`config.mk`:
```
export PLATFORM = ihp-sg13g2
export DESIGN_NAME = pipelined_rca_addsub
export DESIGN_NICKNAME = d
export VERILOG_FILES = /design/src/rtl/pipelined_rca_addsub_pkg.sv /design/src/rtl/pipelined_rca_addsub_rca_chunk.sv /design/src/rtl/pipelined_rca_addsub.sv
export SDC_FILE = /design/constraint.sdc
export NUM_CORES = 1
export LEC_CHECK = 0
export ABC_AREA = 1
export BUFFER_PORTS_ARGS = -buffer_cell sg13g2_buf_4
export CORE_MARGIN = 17
export CORE_UTILIZATION = 40
export CTS_CLUSTER_DIAMETER = 50
export DETAILED_ROUTE_END_ITERATION = 7
export HOLD_SLACK_MARGIN = 0.05
export PLACE_DENSITY = 0.6
export RECOVER_POWER = 100
export SYNTH_ARGS = -nofsm -noshare
export SYNTH_HDL_FRONTEND = slang
export SYNTH_SLANG_ARGS = --single-unit
```
`constraint.sdc`:
```
create_clock -name clk -period 4 [get_ports clk]
set_input_delay 0.4 -clock clk [delete_from_list [all_inputs] [get_ports clk]]
set_output_delay 0.4 -clock clk [all_outputs]
set_load 0.05 [all_outputs]
```
`src/rtl/pipelined_rca_addsub_pkg.sv`:
```
`default_nettype none
// ============================================================================
//  Module  : pipelined_rca_addsub_pkg
//  Brief   : Shared helpers for the pipelined ripple-carry adder/subtractor.
//  Revision: 1.0  initial release
// ============================================================================
package pipelined_rca_addsub_pkg;

    // Two's-complement overflow: operands agree in sign but the result does not.
    function automatic logic signed_overflow(
        input logic a_msb,
        input logic b_msb,
        input logic sum_msb
    );
        return (a_msb == b_msb) && (sum_msb != a_msb);
    endfunction

endpackage
`default_nettype wire

```
`src/rtl/pipelined_rca_addsub_rca_chunk.sv`:
```
`default_nettype none
// ============================================================================
//  Module  : rca_chunk
//  Brief   : Combinational CHUNK-bit ripple-carry adder segment.
//  Revision: 1.0  initial release
// ============================================================================
module rca_chunk #(
    parameter int CHUNK = 2
) (
    input  logic [CHUNK-1:0] a,
    input  logic [CHUNK-1:0] b,
    input  logic             c_in,
    output logic [CHUNK-1:0] sum,
    output logic             c_out
);

    logic [CHUNK:0] carry;

    always_comb begin
        carry    = '0;
        sum      = '0;
        carry[0] = c_in;
        for (int i = 0; i < CHUNK; i++) begin
            sum[i]       = a[i] ^ b[i] ^ carry[i];
            carry[i+1]   = (a[i] & b[i]) | (carry[i] & (a[i] ^ b[i]));
        end
    end

    assign c_out = carry[CHUNK];

endmodule
`default_nettype wire

```
`src/rtl/pipelined_rca_addsub.sv`:
```
`default_nettype none
// ============================================================================
//  Module  : pipelined_rca_addsub
//  Brief   : WIDTH-bit add/sub split into STAGES registered ripple segments,
//            valid/ready on both sides, one beat per clock when not stalled.
//  Revision: 1.0  initial release
// ============================================================================
module pipelined_rca_addsub
    import pipelined_rca_addsub_pkg::*;
#(
    parameter int WIDTH  = 8,
    parameter int STAGES = 4
) (
    input  logic             clk,
    input  logic             rst,
    input  logic             in_valid,
    output logic             in_ready,
    input  logic [WIDTH-1:0] a,
    input  logic [WIDTH-1:0] b,
    input  logic             c_in,
    input  logic             sub,
    output logic             out_valid,
    input  logic             out_ready,
    output logic [WIDTH-1:0] sum,
    output logic             c_out,
    output logic             overflow
);

    localparam int CHUNK = WIDTH / STAGES;

    if (STAGES < 1 || (WIDTH % STAGES) != 0) begin : g_param_check
        $error("pipelined_rca_addsub: WIDTH must be a multiple of STAGES and STAGES >= 1");
    end

    logic             en;
    logic [WIDTH-1:0] b_eff;
    logic             cin_eff;

    // Per-stage inputs: the accumulator word carries finished result chunks
    // in its low bits and still-pending operand A bits above them.
    logic [WIDTH-1:0] stg_acc    [STAGES];
    logic [WIDTH-1:0] stg_b      [STAGES];
    logic             stg_cin    [STAGES];
    logic             stg_vld    [STAGES];
    logic [CHUNK-1:0] chunk_sum  [STAGES];
    logic             chunk_cout [STAGES];

    logic [WIDTH-1:0] acc_d   [STAGES];
    logic [WIDTH-1:0] acc_q   [STAGES];
    logic [WIDTH-1:0] b_d     [STAGES];
    logic [WIDTH-1:0] b_q     [STAGES];
    logic             carry_d [STAGES];
    logic             carry_q [STAGES];
    logic             valid_d [STAGES];
    logic             valid_q [STAGES];
    logic             overflow_d;
    logic             overflow_q;

    assign b_eff   = sub ? ~b : b;
    assign cin_eff = sub ^ c_in;
    assign en      = !valid_q[STAGES-1] || out_ready;

    for (genvar k = 0; k < STAGES; k++) begin : g_stage
        if (k == 0) begin : g_head
            assign stg_acc[k] = a;
            assign stg_b[k]   = b_eff;
            assign stg_cin[k] = cin_eff;
            assign stg_vld[k] = in_valid;
        end else begin : g_link
            assign stg_acc[k] = acc_q[k-1];
            assign stg_b[k]   = b_q[k-1];
            assign stg_cin[k] = carry_q[k-1];
            assign stg_vld[k] = valid_q[k-1];
        end

        rca_chunk #(
            .CHUNK (CHUNK)
        ) u_chunk (
            .a     (stg_acc[k][k*CHUNK +: CHUNK]),
            .b     (stg_b[k][k*CHUNK +: CHUNK]),
            .c_in  (stg_cin[k]),
            .sum   (chunk_sum[k]),
            .c_out (chunk_cout[k])
        );
    end

    always_comb begin
        for (int k = 0; k < STAGES; k++) begin
            acc_d[k]   = acc_q[k];
            b_d[k]     = b_q[k];
            carry_d[k] = carry_q[k];
            valid_d[k] = valid_q[k];
            if (en) begin
                acc_d[k]                  = stg_acc[k];
                acc_d[k][k*CHUNK +: CHUNK] = chunk_sum[k];
                b_d[k]                    = stg_b[k];
                carry_d[k]                = chunk_cout[k];
                valid_d[k]                = stg_vld[k];
            end
        end

        // The last stage still sees the original A/B MSBs, since its chunk holds them.
        overflow_d = overflow_q;
        if (en) begin
            overflow_d = signed_overflow(stg_acc[STAGES-1][WIDTH-1],
                                         stg_b[STAGES-1][WIDTH-1],
                                         chunk_sum[STAGES-1][CHUNK-1]);
        end
    end

    always_ff @(posedge clk or posedge rst) begin
        if (rst) begin
            for (int k = 0; k < STAGES; k++) begin
                acc_q[k]   <= '0;
                b_q[k]     <= '0;
                carry_q[k] <= 1'b0;
                valid_q[k] <= 1'b0;
            end
            overflow_q <= 1'b0;
        end else begin
            for (int k = 0; k < STAGES; k++) begin
                acc_q[k]   <= acc_d[k];
                b_q[k]     <= b_d[k];
                carry_q[k] <= carry_d[k];
                valid_q[k] <= valid_d[k];
            end
            overflow_q <= overflow_d;
        end
    end

    assign in_ready  = en;
    assign out_valid = valid_q[STAGES-1];
    assign sum       = acc_q[STAGES-1];
    assign c_out     = carry_q[STAGES-1];
    assign overflow  = overflow_q;

endmodule
`default_nettype wire
```
# --- Word level (Yosys, flattened, before mapping) ---
# Cells that the tools add are included.
word_totals:
  in_bits: 22
  ff_bits: 65
  output_inout_bits: 12
op_classes:
  n_eq_ne: 2
  bitwise: 42
  n_reduce_logical: 3
  mux: 1
op_table:
  columns: ["cell", "n"]
  rows:
  - ["XOR 1 bit", 17]
  - ["bitwise AND 1 bit", 16]
  - ["two-way mux 8 bit", 1]
  - ["NOT 8 bit", 1]
  - ["OR 1 bit", 8]
  - ["equality test 1 bit", 1]
  - ["logical AND 1 bit", 1]
  - ["logical NOT 1 bit", 1]
  - ["logical OR 1 bit", 1]
  - ["!= test 1 bit", 1]

# --- Longest topological paths before layout ---
# Gate-level depths: netlist of the first run.
depth:
  word_depth: 7
  depth_mapped: 8
  ltp_nobuf: 7

# --- Modules after synthesis ---
# From an unflattened synthesis of the first run, not the netlist that was laid out.
hier_totals:
  cells_unflattened: 294
  area_unflattened_um2: 4717.4
modules_own_cells:
  columns: ["mod", "instances", "seq_area_each_um2", "cells_each", "area_per_inst_um2"]
  rows:
  - ["pipelined_rca_addsub", 1, 2596.4, 226, 4158.6]
  - ["rca_chunk", 4, 0.0, 17, 139.7]

# --- Worst setup path before layout of the first run ---
# OpenSTA, ideal clock, no wires.
synth_timing:
  path_kind: "input port to output port"
  from: "in out_ready"
  to: "out in_ready"
  path_stages: 4
  n_path_buf: 2
  arrival_ns: 0.763
  slack_ns: 2.837
  path_cell_list: "nor2b_1 > buf_2 > inv_2 > buf_2"
synth_via:
  elab_chain_cells: 1
synth_rtl:
  columns: ["element", "line_no", "source"]
  rows:
  - ["start, declared", "pipelined_rca_addsub.sv:23", "input logic out_ready,"]
  - ["logical OR 1 bit", "pipelined_rca_addsub.sv:61", "assign en = !valid_q[STAGES-1] || out_ready;"]
  - ["end, declared", "pipelined_rca_addsub.sv:17", "output logic in_ready,"]
# No other way between the ends.

# --- Worst setup path in the final report of the first run ---
layout_timing:
  from: "reg valid_q, in the netlist out_valid"
  to: "out in_ready"
layout_via:
  elab_chain_cells: 2
layout_rtl:
  columns: ["element", "line_no", "source"]
  rows:
  - ["start, declared", "pipelined_rca_addsub.sv:55", "logic valid_q [STAGES];"]
  - ["start signal, assigned by index", "pipelined_rca_addsub.sv:125", "valid_q[k] <= valid_d[k];"]
  - ["logical NOT 1 bit", "pipelined_rca_addsub.sv:61", null]
  - ["logical OR 1 bit", "pipelined_rca_addsub.sv:61", null]
# No other way between the ends.

==> results of run 1 <==
-- layout by cell type, fill, tap and decap left out, types with 3 or more instances in the layout --
cell and instances:
buf_4 29, nor2_1 17, nor2b_1 3, nand3_1 6
dfrbpq_1 53, a21oi_1 15, xnor2_1 10, inv_1 25
nand2_1 41, o21ai_1 27, xor2_1 7, buf_1 35
nand2_2 3, mux2_1 11, nand2b_1 4
-- power by group through the flow --
stage               combinational [mW]  clock [mW]  sequential (mW)
finish                           0.452       0.193             1.09
global route                     0.509       0.220             1.11
CTS                              0.496       0.198             1.09
detailed placement               0.494           0             1.10
global placement                 0.485           0             1.10
floorplan                        0.363           0             1.10
-- final cells by class --
cell class / count / area (sq um)
inverters: 22 / 119.8
fillers: 661 / 5748
clock buffers: 9 / 130.6
flip-flops and latches: 53 / 2596
clock inverters: 3 / 16.33
repair buffers: 56 / 558.8
multi-input cells: 149 / 1461
-- worst max-delay path, cell delays in order (launching register included) --
cell      delay, ns
dfrbpq_1       0.19
nor2b_1        0.25
inv_1          0.23
buf_1          0.23
-- per-stage QoR --
stage                     worst slack (ns)  hold slack (ns)  area [sq um]
after floorplan                      2.464           0.2655          4378
after global placement               2.598           0.2796          4828
after detailed placement             2.552           0.2811          4828
after CTS                            2.557           0.2974          4975
after global routing                 2.317           0.3149          4883
final                                2.476           0.2926          4883
-- logic make-up after synthesis --
logic type / count (synthesis) / share of synthesized area [%]
muxes: 11 / 4.559
DFF: 53 / 59.30
xor gates and xnor gates: 17 / 5.636
AOI/OAI and AO/OA: 44 / 9.324
buffers and inverters: 41 / 7.252
and+or+nand+nor: 77 / 13.92
-- metal layers --
layer   vias up  wire length (um)  share of wire [%]  track usage (%)
Metal1      903                 -                  -                -
Metal2      656              2981                 52            10.37
Metal3        6              2736                 48            7.850
Metal4        0                35               0.61                0
Metal5        -                 0                  0                0
-- state kept, by name, indices dropped and copies added (netlist names) --
name / flops
overflow: 1
stg_vld: 3
sum: 8
b_q: 12
c_out: 1
carry_q: 3
out_valid: 1
acc_q: 24
-- worst max-delay path by stage --
stage / slack, ns / start / depth (start not counted) / end
6_report: 2.48 / out_valid$_DFFE_PP0P_ / 3 / in_ready
5_1_grt: 2.32 / out_valid$_DFFE_PP0P_ / 3 / in_ready
4_1_cts: 2.56 / out_valid$_DFFE_PP0P_ / 3 / in_ready
3_5_place_dp: 2.55 / out_ready / 5 / acc_q[27]$_DFFE_PP0P_
3_3_place_gp: 2.60 / out_ready / 5 / acc_q[26]$_DFFE_PP0P_
2_1_floorplan: 2.46 / rst / 1 / acc_q[10]$_DFFE_PP0P_
==> impl_metrics.toml, run 1 <==
[yosys]
ys_ff_latch = 53
yosys.area.top_type_share_pct = 59.30
syn_area_per_cell_sq_um = 18.02
yosys.area.top_type = "dfrbpq_1"
ys_types = 23
synth_cells = 243
yosysSeqAreaShare_pct = 59.30
netlist_area_sq_um = 4378
syn_nets = 265
netlist_top_cells_area = "dfrbpq_1 59%, nand2_1 6.8%, o21ai_1 5.6%"
yosysMostFrequentCell = "dfrbpq_1"
synthFlopType = "dfrbpq_1"
yosys-top-cells-count = "53 x dfrbpq_1, 41 x nand2_1, 27 x o21ai_1, 21 x inv_1, 17 x nor2_1"
synth-warning-count = 1

[clock_network]
ctsResizeCount = 0
cts_buffers = 9
worstSkewPairLatency_ns = 0.23
ctsHoldBuffers = 0
cts-root-buf = "buf_4"
cts.sinks = 53
cts-htree-levels = 3
cts_tree = "built"
clk_path_buf_depth = 2
clk_pin_slew_worst_paths_ns = 0.05
cts_setup_buffers = 0

[setup_path]
cp_max_fo = 7
ff2ff_path_depth = 6
start_kind = "flop"
regToRegEndpoint = "sum[2]$_DFFE_PP0P_"
r2r_start = "out_valid$_DFFE_PP0P_"
cp.required_ns = 3.60
end_kind = "primary output"
critPathArrivalTime_ns = 1.12
worstSetupPathType = "reg -> out"
r2r_slack_ns = 2.82

[place]
port_buffers = 33
hpwl_um = 4511
dp_cells = 280
gp_congestion = 0.4857

[routing]
postRouteAntennaNets = 0
dr.pass1.iters = 4
wl_um = 5753
wl_per_cell_um = 19.70
dr_total_vias = 1565
drt_iter0_drc = 60
drc = 0
avgViaCountPerCell = 5.360

[final_layout]
syn2layout_area_growth_pct = 11.52
layout.cells.non_filler = 292
diodes = 0
fin_nets = 313
fin_util_pct = 45.93
drive_gt1_share_pct = 11.64

[floorplanning]
dieHeight_um = 138.6
ioPinCount = 34
core-area_sq_um = 10630
rows = 27
tap_cells = 0
dieArea_sq_um = 19220
die_w_um = 138.6
start_util_pct = 41.18

[power_and_ir_drop]
comb_power_share_pct = 26.1
p_leak_nw = 381.0
pwr-share-seq_pct = 62.8
power.switching_mw = 0.4556
p_int_mw = 1.276
power.total_mw = 1.732
peakVddDrop_v = 0.003093
powerDensity_nw_per_um2 = 354.7
pwr-share-clk_pct = 11.1
sw_frac_of_total_pct = 26.31

[global_route]
grt_antenna_before_repair = 0
grt_max_degree = 9
overflow = 0
grt_usage_pct = 4.487
grt_pass1_wl_um = 9698
grt_pass1_vias = 1751

[hold_path]
hold_path_end = "sum[6]$_DFFE_PP0P_"
hold_path_class = "reg -> reg"
min_path_cells = 2
hold_path.startpoint = "sum[6]$_DFFE_PP0P_"

[sta]
timing.fmax_mhz = 656.3
worst_pin_slew_ns = 0.2617
finalCritPeriodShare_pct = 38.09
drv_fanout = 0
clock_skew_ns = 0.002172
fin_tns_setup_ns = 0
drv_slew = 0
setup_viol = 0
max-slew-margin-rel_pct = 89.56
rsz0062_at_grt = "false"
hold_violations = 0
fin_crit_ns = 1.524

[job]
max_cap_violations = 0

[status]
outcome = "finished, final reports clean"
Note: power is estimated with default switching activity, not from simulation.
==> run 2, diff against run 1 <==
--- a/config.mk
+++ b/config.mk
@@ -5,14 +5,14 @@
 export SDC_FILE = /design/constraint.sdc
 export NUM_CORES = 1
 export LEC_CHECK = 0
-export ABC_AREA = 1
+export ABC_AREA = 0
 export BUFFER_PORTS_ARGS = -buffer_cell sg13g2_buf_4
 export CORE_MARGIN = 17
 export CORE_UTILIZATION = 40
 export CTS_CLUSTER_DIAMETER = 50
 export DETAILED_ROUTE_END_ITERATION = 7
 export HOLD_SLACK_MARGIN = 0.05
-export PLACE_DENSITY = 0.6
+export PLACE_DENSITY = 0.63
 export RECOVER_POWER = 100
 export SYNTH_ARGS = -nofsm -noshare
 export SYNTH_HDL_FRONTEND = slang
==> constraint.sdc (replaced) <==
create_clock -name clk -period 1.4 [get_ports clk]
set_input_delay 0.14 -clock clk [delete_from_list [all_inputs] [get_ports clk]]
set_output_delay 0.14 -clock clk [all_outputs]
set_load 0.05 [all_outputs]
==> run 2 against run 1 <==
Power grew to 2.9 times the previous value. Clock power grew to 2.9 times the previous value. Sequential cell count stayed put. Clock skew is 0.0019 ns higher. Worst hold slack worse by 0.20 ns. Wire length is 3.5% lower. Sequential share of layout area is 0.68 points higher. Core utilization is 1.6 points higher. Setup slack worse by 2.3 ns. First-iteration DRC count is 6.7% higher. Combinational power grew to 3.0 times the previous value. Via count is 11% lower. Critical path type unchanged. Critical endpoint unchanged. Largest power group unchanged. Highest routed layer unchanged.
==> impl_metrics.toml, run 2 <==
[status]
outcome = "finished, final reports clean"

[sta]
finalCritPeriodShare_pct = 86.64
timing.fmax_mhz = 824.4
max-slew-margin-rel_pct = 91.03
clock_skew_ns = 0.004060
setup_viol = 0
drv_fanout = 0
rsz0062_at_grt = "false"
hold_violations = 0
fin_crit_ns = 1.213
worst_slack_ns = 0.1870
fin_tns_setup_ns = 0
drv_slew = 0
worst_pin_slew_ns = 0.2248

[power_and_ir_drop]
p_leak_nw = 358.0
power.total_mw = 5.093
peakVddDrop_v = 0.006551
powerDensity_nw_per_um2 = 1056

[floorplanning]
core-area_sq_um = 10140
start_util_pct = 42.49
tap_cells = 0
ioPinCount = 34
rows = 26
dieHeight_um = 137.8
die_w_um = 137.8
dieArea_sq_um = 18990

[clock_network]
cts_buffers = 9
ctsHoldBuffers = 0
cts_tree = "built"
cts-root-buf = "buf_4"
worstSkewPairLatency_ns = 0.23
cts-htree-levels = 3
ctsResizeCount = 0
clk_path_buf_depth = 2
cts_setup_buffers = 0
cts.sinks = 53
clk_pin_slew_worst_paths_ns = 0.05

[setup_path]
start_kind = "flop"
cp.required_ns = 1.26
end_kind = "primary output"
r2r_slack_ns = 0.38
r2r_start = "out_valid$_DFFE_PP0P_"
critPathArrivalTime_ns = 1.07
path_cells = "nor2b_1 > inv_1 > buf_1 > buf_4"
max_stage_delay_ns = 0.20
worstSetupPathType = "reg -> out"
cp_max_fo = 8
critical_path.slowest_cell = "buf_1"
critPathLaunch = "out_valid$_DFFE_PP0P_"

[yosys]
yosys-top-cells-count = "53 x dfrbpq_1, 33 x mux2_1, 21 x o21ai_1, 18 x nand2_1, 14 x xnor2_1"
ys_ff_latch = 53
netlist_area_sq_um = 4309
yosysSeqAreaShare_pct = 60.25
syn_nets = 217
synth_cells = 195
synthFlopType = "dfrbpq_1"
syn_area_per_cell_sq_um = 22.10
yosys.area.top_type = "dfrbpq_1"
netlist_top_cells_area = "dfrbpq_1 60%, mux2_1 14%, xnor2_1 4.7%"
yosys.area.top_type_share_pct = 60.25
ys_types = 19
yosysMostFrequentCell = "dfrbpq_1"
synth-warning-count = 1

[routing]
avgViaCountPerCell = 5.706
dr_total_vias = 1398
postRouteAntennaNets = 0
wl_um = 5550
drt_iter0_drc = 64
dr.pass1.iters = 4
wl_per_cell_um = 22.65
drc = 0

[global_route]
busiest_layer = "Metal2"
grt_use_metal2_pct = 10.74
grt_pass1_vias = 1583
grt_antenna_before_repair = 0
grt_max_degree = 9
grt_usage_pct = 4.470
overflow = 0
grt_util_metal4_pct = 0
grtUsagemetal3_pct = 7.525
grt_pass1_wl_um = 9432

[place]
gp_congestion = 0.4744
dp_cells = 233
port_buffers = 33
detailedPlace.worstSlack_ns = 0.3545
hpwl_um = 4296

[final_layout]
largest_register = "acc_q"
diodes = 0
syn2layout_area_growth_pct = 11.87
largest_reg_flops = 24
fin_nets = 266
fillCellCount = 602
final_cell_mix = "53 x dfrbpq_1, 33 x mux2_1, 33 x buf_1, 30 x buf_4, 21 x o21ai_1"
mostFrequentLayoutCell = "dfrbpq_1"
layout.cells.non_filler = 245
drive_gt1_share_pct = 12.24

[hold_path]
hold_path.startpoint = "a[6]"
hold_path_class = "in -> reg"

[job]
max_cap_violations = 0
==> run 2: worst max-delay path: cells and delay by family, from the launching register on <==
kind	cells	cell delay, ns
DFF	1	0.18
and+or+nand+nor	1	0.14
buffers and inverters	3	0.51
==> run 2: routing by layer <==
| layer | part of all wire, % | wire length [um] |
|---|---|---|
| Metal2 | 50 | 2763 |
| Metal3 | 49 | 2727 |
| Metal4 | 1.1 | 60 |
| Metal5 | 0 | 0 |
==> run 2: area by class of cell <==
class / count / area, sq um / share of cell area, %
Inverter: 2 / 10.89 / 0.2258
Sequential cell: 53 / 2596 / 53.86
Clock inverter: 3 / 16.33 / 0.3387
Clock buffer: 9 / 130.6 / 2.710
Timing Repair Buffer: 55 / 558.8 / 11.59
Multi-Input combinational cell: 123 / 1508 / 31.28
==> run 2: cells by family (layout without fill, tap and decap cells) <==
family / count (synthesis) / count (layout) / share of synthesized area [%]
compound gates: 33 / 33 / 7.326
xor+xnor: 23 / 23 / 7.747
buf+inv: 19 / 69 / 4.758
flops: 53 / 53 / 60.25
mux: 33 / 33 / 13.89
simple gates: 34 / 34 / 6.021
==> run 2: power breakdown <==
part	switching (mW)	total [mW]	internal [mW]
registers	0.265	3.20	2.94
logic	0.689	1.34	0.653
clock network	0.307	0.551	0.243
==> run 2: worst paths after layout <==
path	endpoint	cells after the start
setup / recovery	in_ready	4
hold / removal	acc_q[30]$_DFFE_PP0P_	2
setup reg to reg	b_q[22]$_DFFE_PP0P_	4
hold reg to reg	b_q[30]$_DFFE_PP0P_	2
max in group asynchronous	acc_q[16]$_DFFE_PP0P_	4
min in group asynchronous	acc_q[30]$_DFFE_PP0P_	2
==> run 2: per-stage QoR <==
step	cell area (sq um)	hold WS, ns	util [%]
global route	4821	0.07273	47.53
detailed placement	4774	0.2780	47.07
finish	4821	0.09508	47.53
floorplan	4309	0.2604	-
CTS	4921	0.08264	48.52
global placement	4774	0.2724	47.07
==> run 3, diff against run 2 <==
--- a/config.mk
+++ b/config.mk
@@ -7,13 +7,17 @@
 export LEC_CHECK = 0
 export ABC_AREA = 0
 export BUFFER_PORTS_ARGS = -buffer_cell sg13g2_buf_4
+export CELL_PAD_IN_SITES_DETAIL_PLACEMENT = 1
+export CELL_PAD_IN_SITES_GLOBAL_PLACEMENT = 1
+export CORE_ASPECT_RATIO = 2
 export CORE_MARGIN = 17
 export CORE_UTILIZATION = 40
 export CTS_CLUSTER_DIAMETER = 50
 export DETAILED_ROUTE_END_ITERATION = 7
 export HOLD_SLACK_MARGIN = 0.05
-export PLACE_DENSITY = 0.63
+export PLACE_DENSITY = 0.73
 export RECOVER_POWER = 100
+export SKIP_LAST_GASP = 1
 export SYNTH_ARGS = -nofsm -noshare
 export SYNTH_HDL_FRONTEND = slang
 export SYNTH_SLANG_ARGS = --single-unit
==> run 3 against run 2 <==
Sequential power barely moved. Power is 5.9% higher. Global-route usage grew 0.48 points. Clock-buffer cell count stayed put. Highest routed layer is now Metal3. Non-clock buffer count is 2 higher. Core utilization decreased by 0.68 points. Sequential cell count is the same. Critical path type is now reg -> reg. Largest cell class unchanged. Wire length is 11% higher. Final area rose by 1.8%. Critical path depth increased by 2.
==> impl_metrics.toml, run 3 (synthesized netlist as in run 2, its figures left out) <==
[status]
outcome = "finished, final reports clean"

[setup_path]
cp.buffers_inverters = 3
ff2ff_path_depth = 6
r2r_slack_ns = 0.32
worstSetupPathType = "reg -> reg"
max_stage_delay_ns = 0.19
critical_path.slowest_cell = "buf_1"
cp_top_family = "buffers and inverters"
r2r_start = "out_valid$_DFFE_PP0P_"
cp_max_fo = 8
end_kind = "flop"
crit_path_frequent_cell = "buf_1"
cp.required_ns = 1.44
path_cells = "nor2b_1 > buf_1 > buf_1 > buf_1 > nand2_1 > o21ai_1"
start_kind = "flop"
regToRegEndpoint = "c_out$_DFFE_PP0P_"
critPathArrivalTime_ns = 1.12

[clock_network]
clk_path_buf_depth = 2
ctsResizeCount = 0
cts-htree-levels = 3
cts_tree = "built"
worstSkewPairLatency_ns = 0.18
cts_setup_buffers = 0
cts.sinks = 53
ctsHoldBuffers = 0
cts_buffers = 9
cts-root-buf = "buf_8"
clk_pin_slew_worst_paths_ns = 0.03

[routing]
dr.pass1.iters = 4
wl_metal3_um = 2368
wl_metal4_um = 0
wirelength_metal2_um = 3792
drt_iter0_drc = 36
wl_per_cell_um = 24.94
dr_total_vias = 1452
postRouteAntennaNets = 0
avgViaCountPerCell = 5.879
wl_um = 6161
drc = 0

[global_route]
grt_usage_pct = 4.951
grt_pass1_wl_um = 10310
grt_antenna_before_repair = 0
grt_pass1_vias = 1611
overflow = 0
grt_max_degree = 9

[final_layout]
diodes = 0
layout.cells.non_filler = 247
mostFrequentLayoutCell = "dfrbpq_1"
final_cell_mix = "53 x dfrbpq_1, 36 x buf_1, 33 x mux2_1, 21 x o21ai_1, 20 x buf_4"
syn2layout_area_growth_pct = 13.94
drive_gt1_share_pct = 11.74
fillCellCount = 679
largest_register = "acc_q"
fin_nets = 268
largest_reg_flops = 24

[power_and_ir_drop]
powerDensity_nw_per_um2 = 1098
p_leak_nw = 358.4
peakVddDrop_v = 0.004577

[sta]
max-slew-margin-rel_pct = 90.55
clock_skew_ns = 0.002101
worst_pin_slew_ns = 0.2369
setup_viol = 0
fin_crit_ns = 1.077
finalCritPeriodShare_pct = 76.94
fin_tns_setup_ns = 0
drv_fanout = 0
hold_violations = 0
drv_slew = 0
timing.fmax_mhz = 928.3
rsz0062_at_grt = "false"

[floorplanning]
core-area_sq_um = 10480
rows = 38
ioPinCount = 34
start_util_pct = 41.12
dieHeight_um = 180.8
dieArea_sq_um = 19410
tap_cells = 0
die_w_um = 107.4

[hold_path]
min_path_cells = 2
hold_path.startpoint = "a[4]"
hold_path_end = "acc_q[28]$_DFFE_PP0P_"
hold_path_class = "in -> reg"

[place]
hpwl_um = 4840
gp_congestion = 0.4649
dp_cells = 235
port_buffers = 33

[job]
max_cap_violations = 0
[run 3: changes by cell type in the layout (fill, tap and decap cells not counted), sizes merged]
cell,previous run,this run
buf,63,65
[run 3: layer usage]
metal	up-vias	part of all wire, %	global-route usage, %
Metal1	799	-	-
Metal2	653	62	13.90
Metal3	0	38	6.538
Metal4	0	0	0
Metal5	-	0	0
[run 3: power breakdown]
group / switching (mW) / internal [mW] / total (mW)
Clock: 0.345 / 0.479 / 0.824
Sequential: 0.272 / 2.94 / 3.22
Combinational: 0.705 / 0.648 / 1.35
Total: 1.32 / 4.07 / 5.39
[run 3: cell type report]
type | count | area [sq um] | share of cell area, %
sequential | 53 | 2596 | 52.88
multi-input combinational | 123 | 1508 | 30.71
timing repair buffer | 57 | 566.1 | 11.53
clock buffer | 9 | 212.3 | 4.324
clock inverter | 3 | 16.33 | 0.3326
inverter | 2 | 10.89 | 0.2217
[run 3: worst max path at each step]
stage                                startpoint               endpoint  slack [ns]  cells past startpoint
after floorplan                             rst  acc_q[10]$_DFFE_PP0P_        0.12                      1
after global placement    out_valid$_DFFE_PP0P_    b_q[22]$_DFFE_PP0P_        0.34                      5
after detailed placement  out_valid$_DFFE_PP0P_    b_q[22]$_DFFE_PP0P_        0.33                      5
after CTS                 out_valid$_DFFE_PP0P_      c_out$_DFFE_PP0P_        0.33                      6
after global routing      out_valid$_DFFE_PP0P_      c_out$_DFFE_PP0P_        0.18                      6
final                     out_valid$_DFFE_PP0P_      c_out$_DFFE_PP0P_        0.32                      6
[run 3: worst register-to-register path: stages, from the launching register on]
cell and delay (ns):
dfrbpq_1 0.18, nor2b_1 0.11, buf_1 0.15, buf_1 0.18, buf_1 0.19, nand2_1 0.09, o21ai_1 0.05
[run 3: metrics by stage]
step | cell area, sq um | setup slack (ns) | util [%] | hold WS [ns] | power [mW]
after detailed placement | 4776 | 0.3285 | 45.57 | 0.2767 | 4.736
after CTS | 5004 | 0.3295 | 47.75 | 0.1431 | 5.567
after global placement | 4776 | 0.3449 | 45.57 | 0.2709 | 4.677
after floorplan | 4309 | 0.1242 | - | 0.2604 | 4.333
after global routing | 4910 | 0.1835 | 46.85 | 0.1352 | 5.678
final | 4910 | 0.3228 | 46.85 | 0.1567 | 5.393
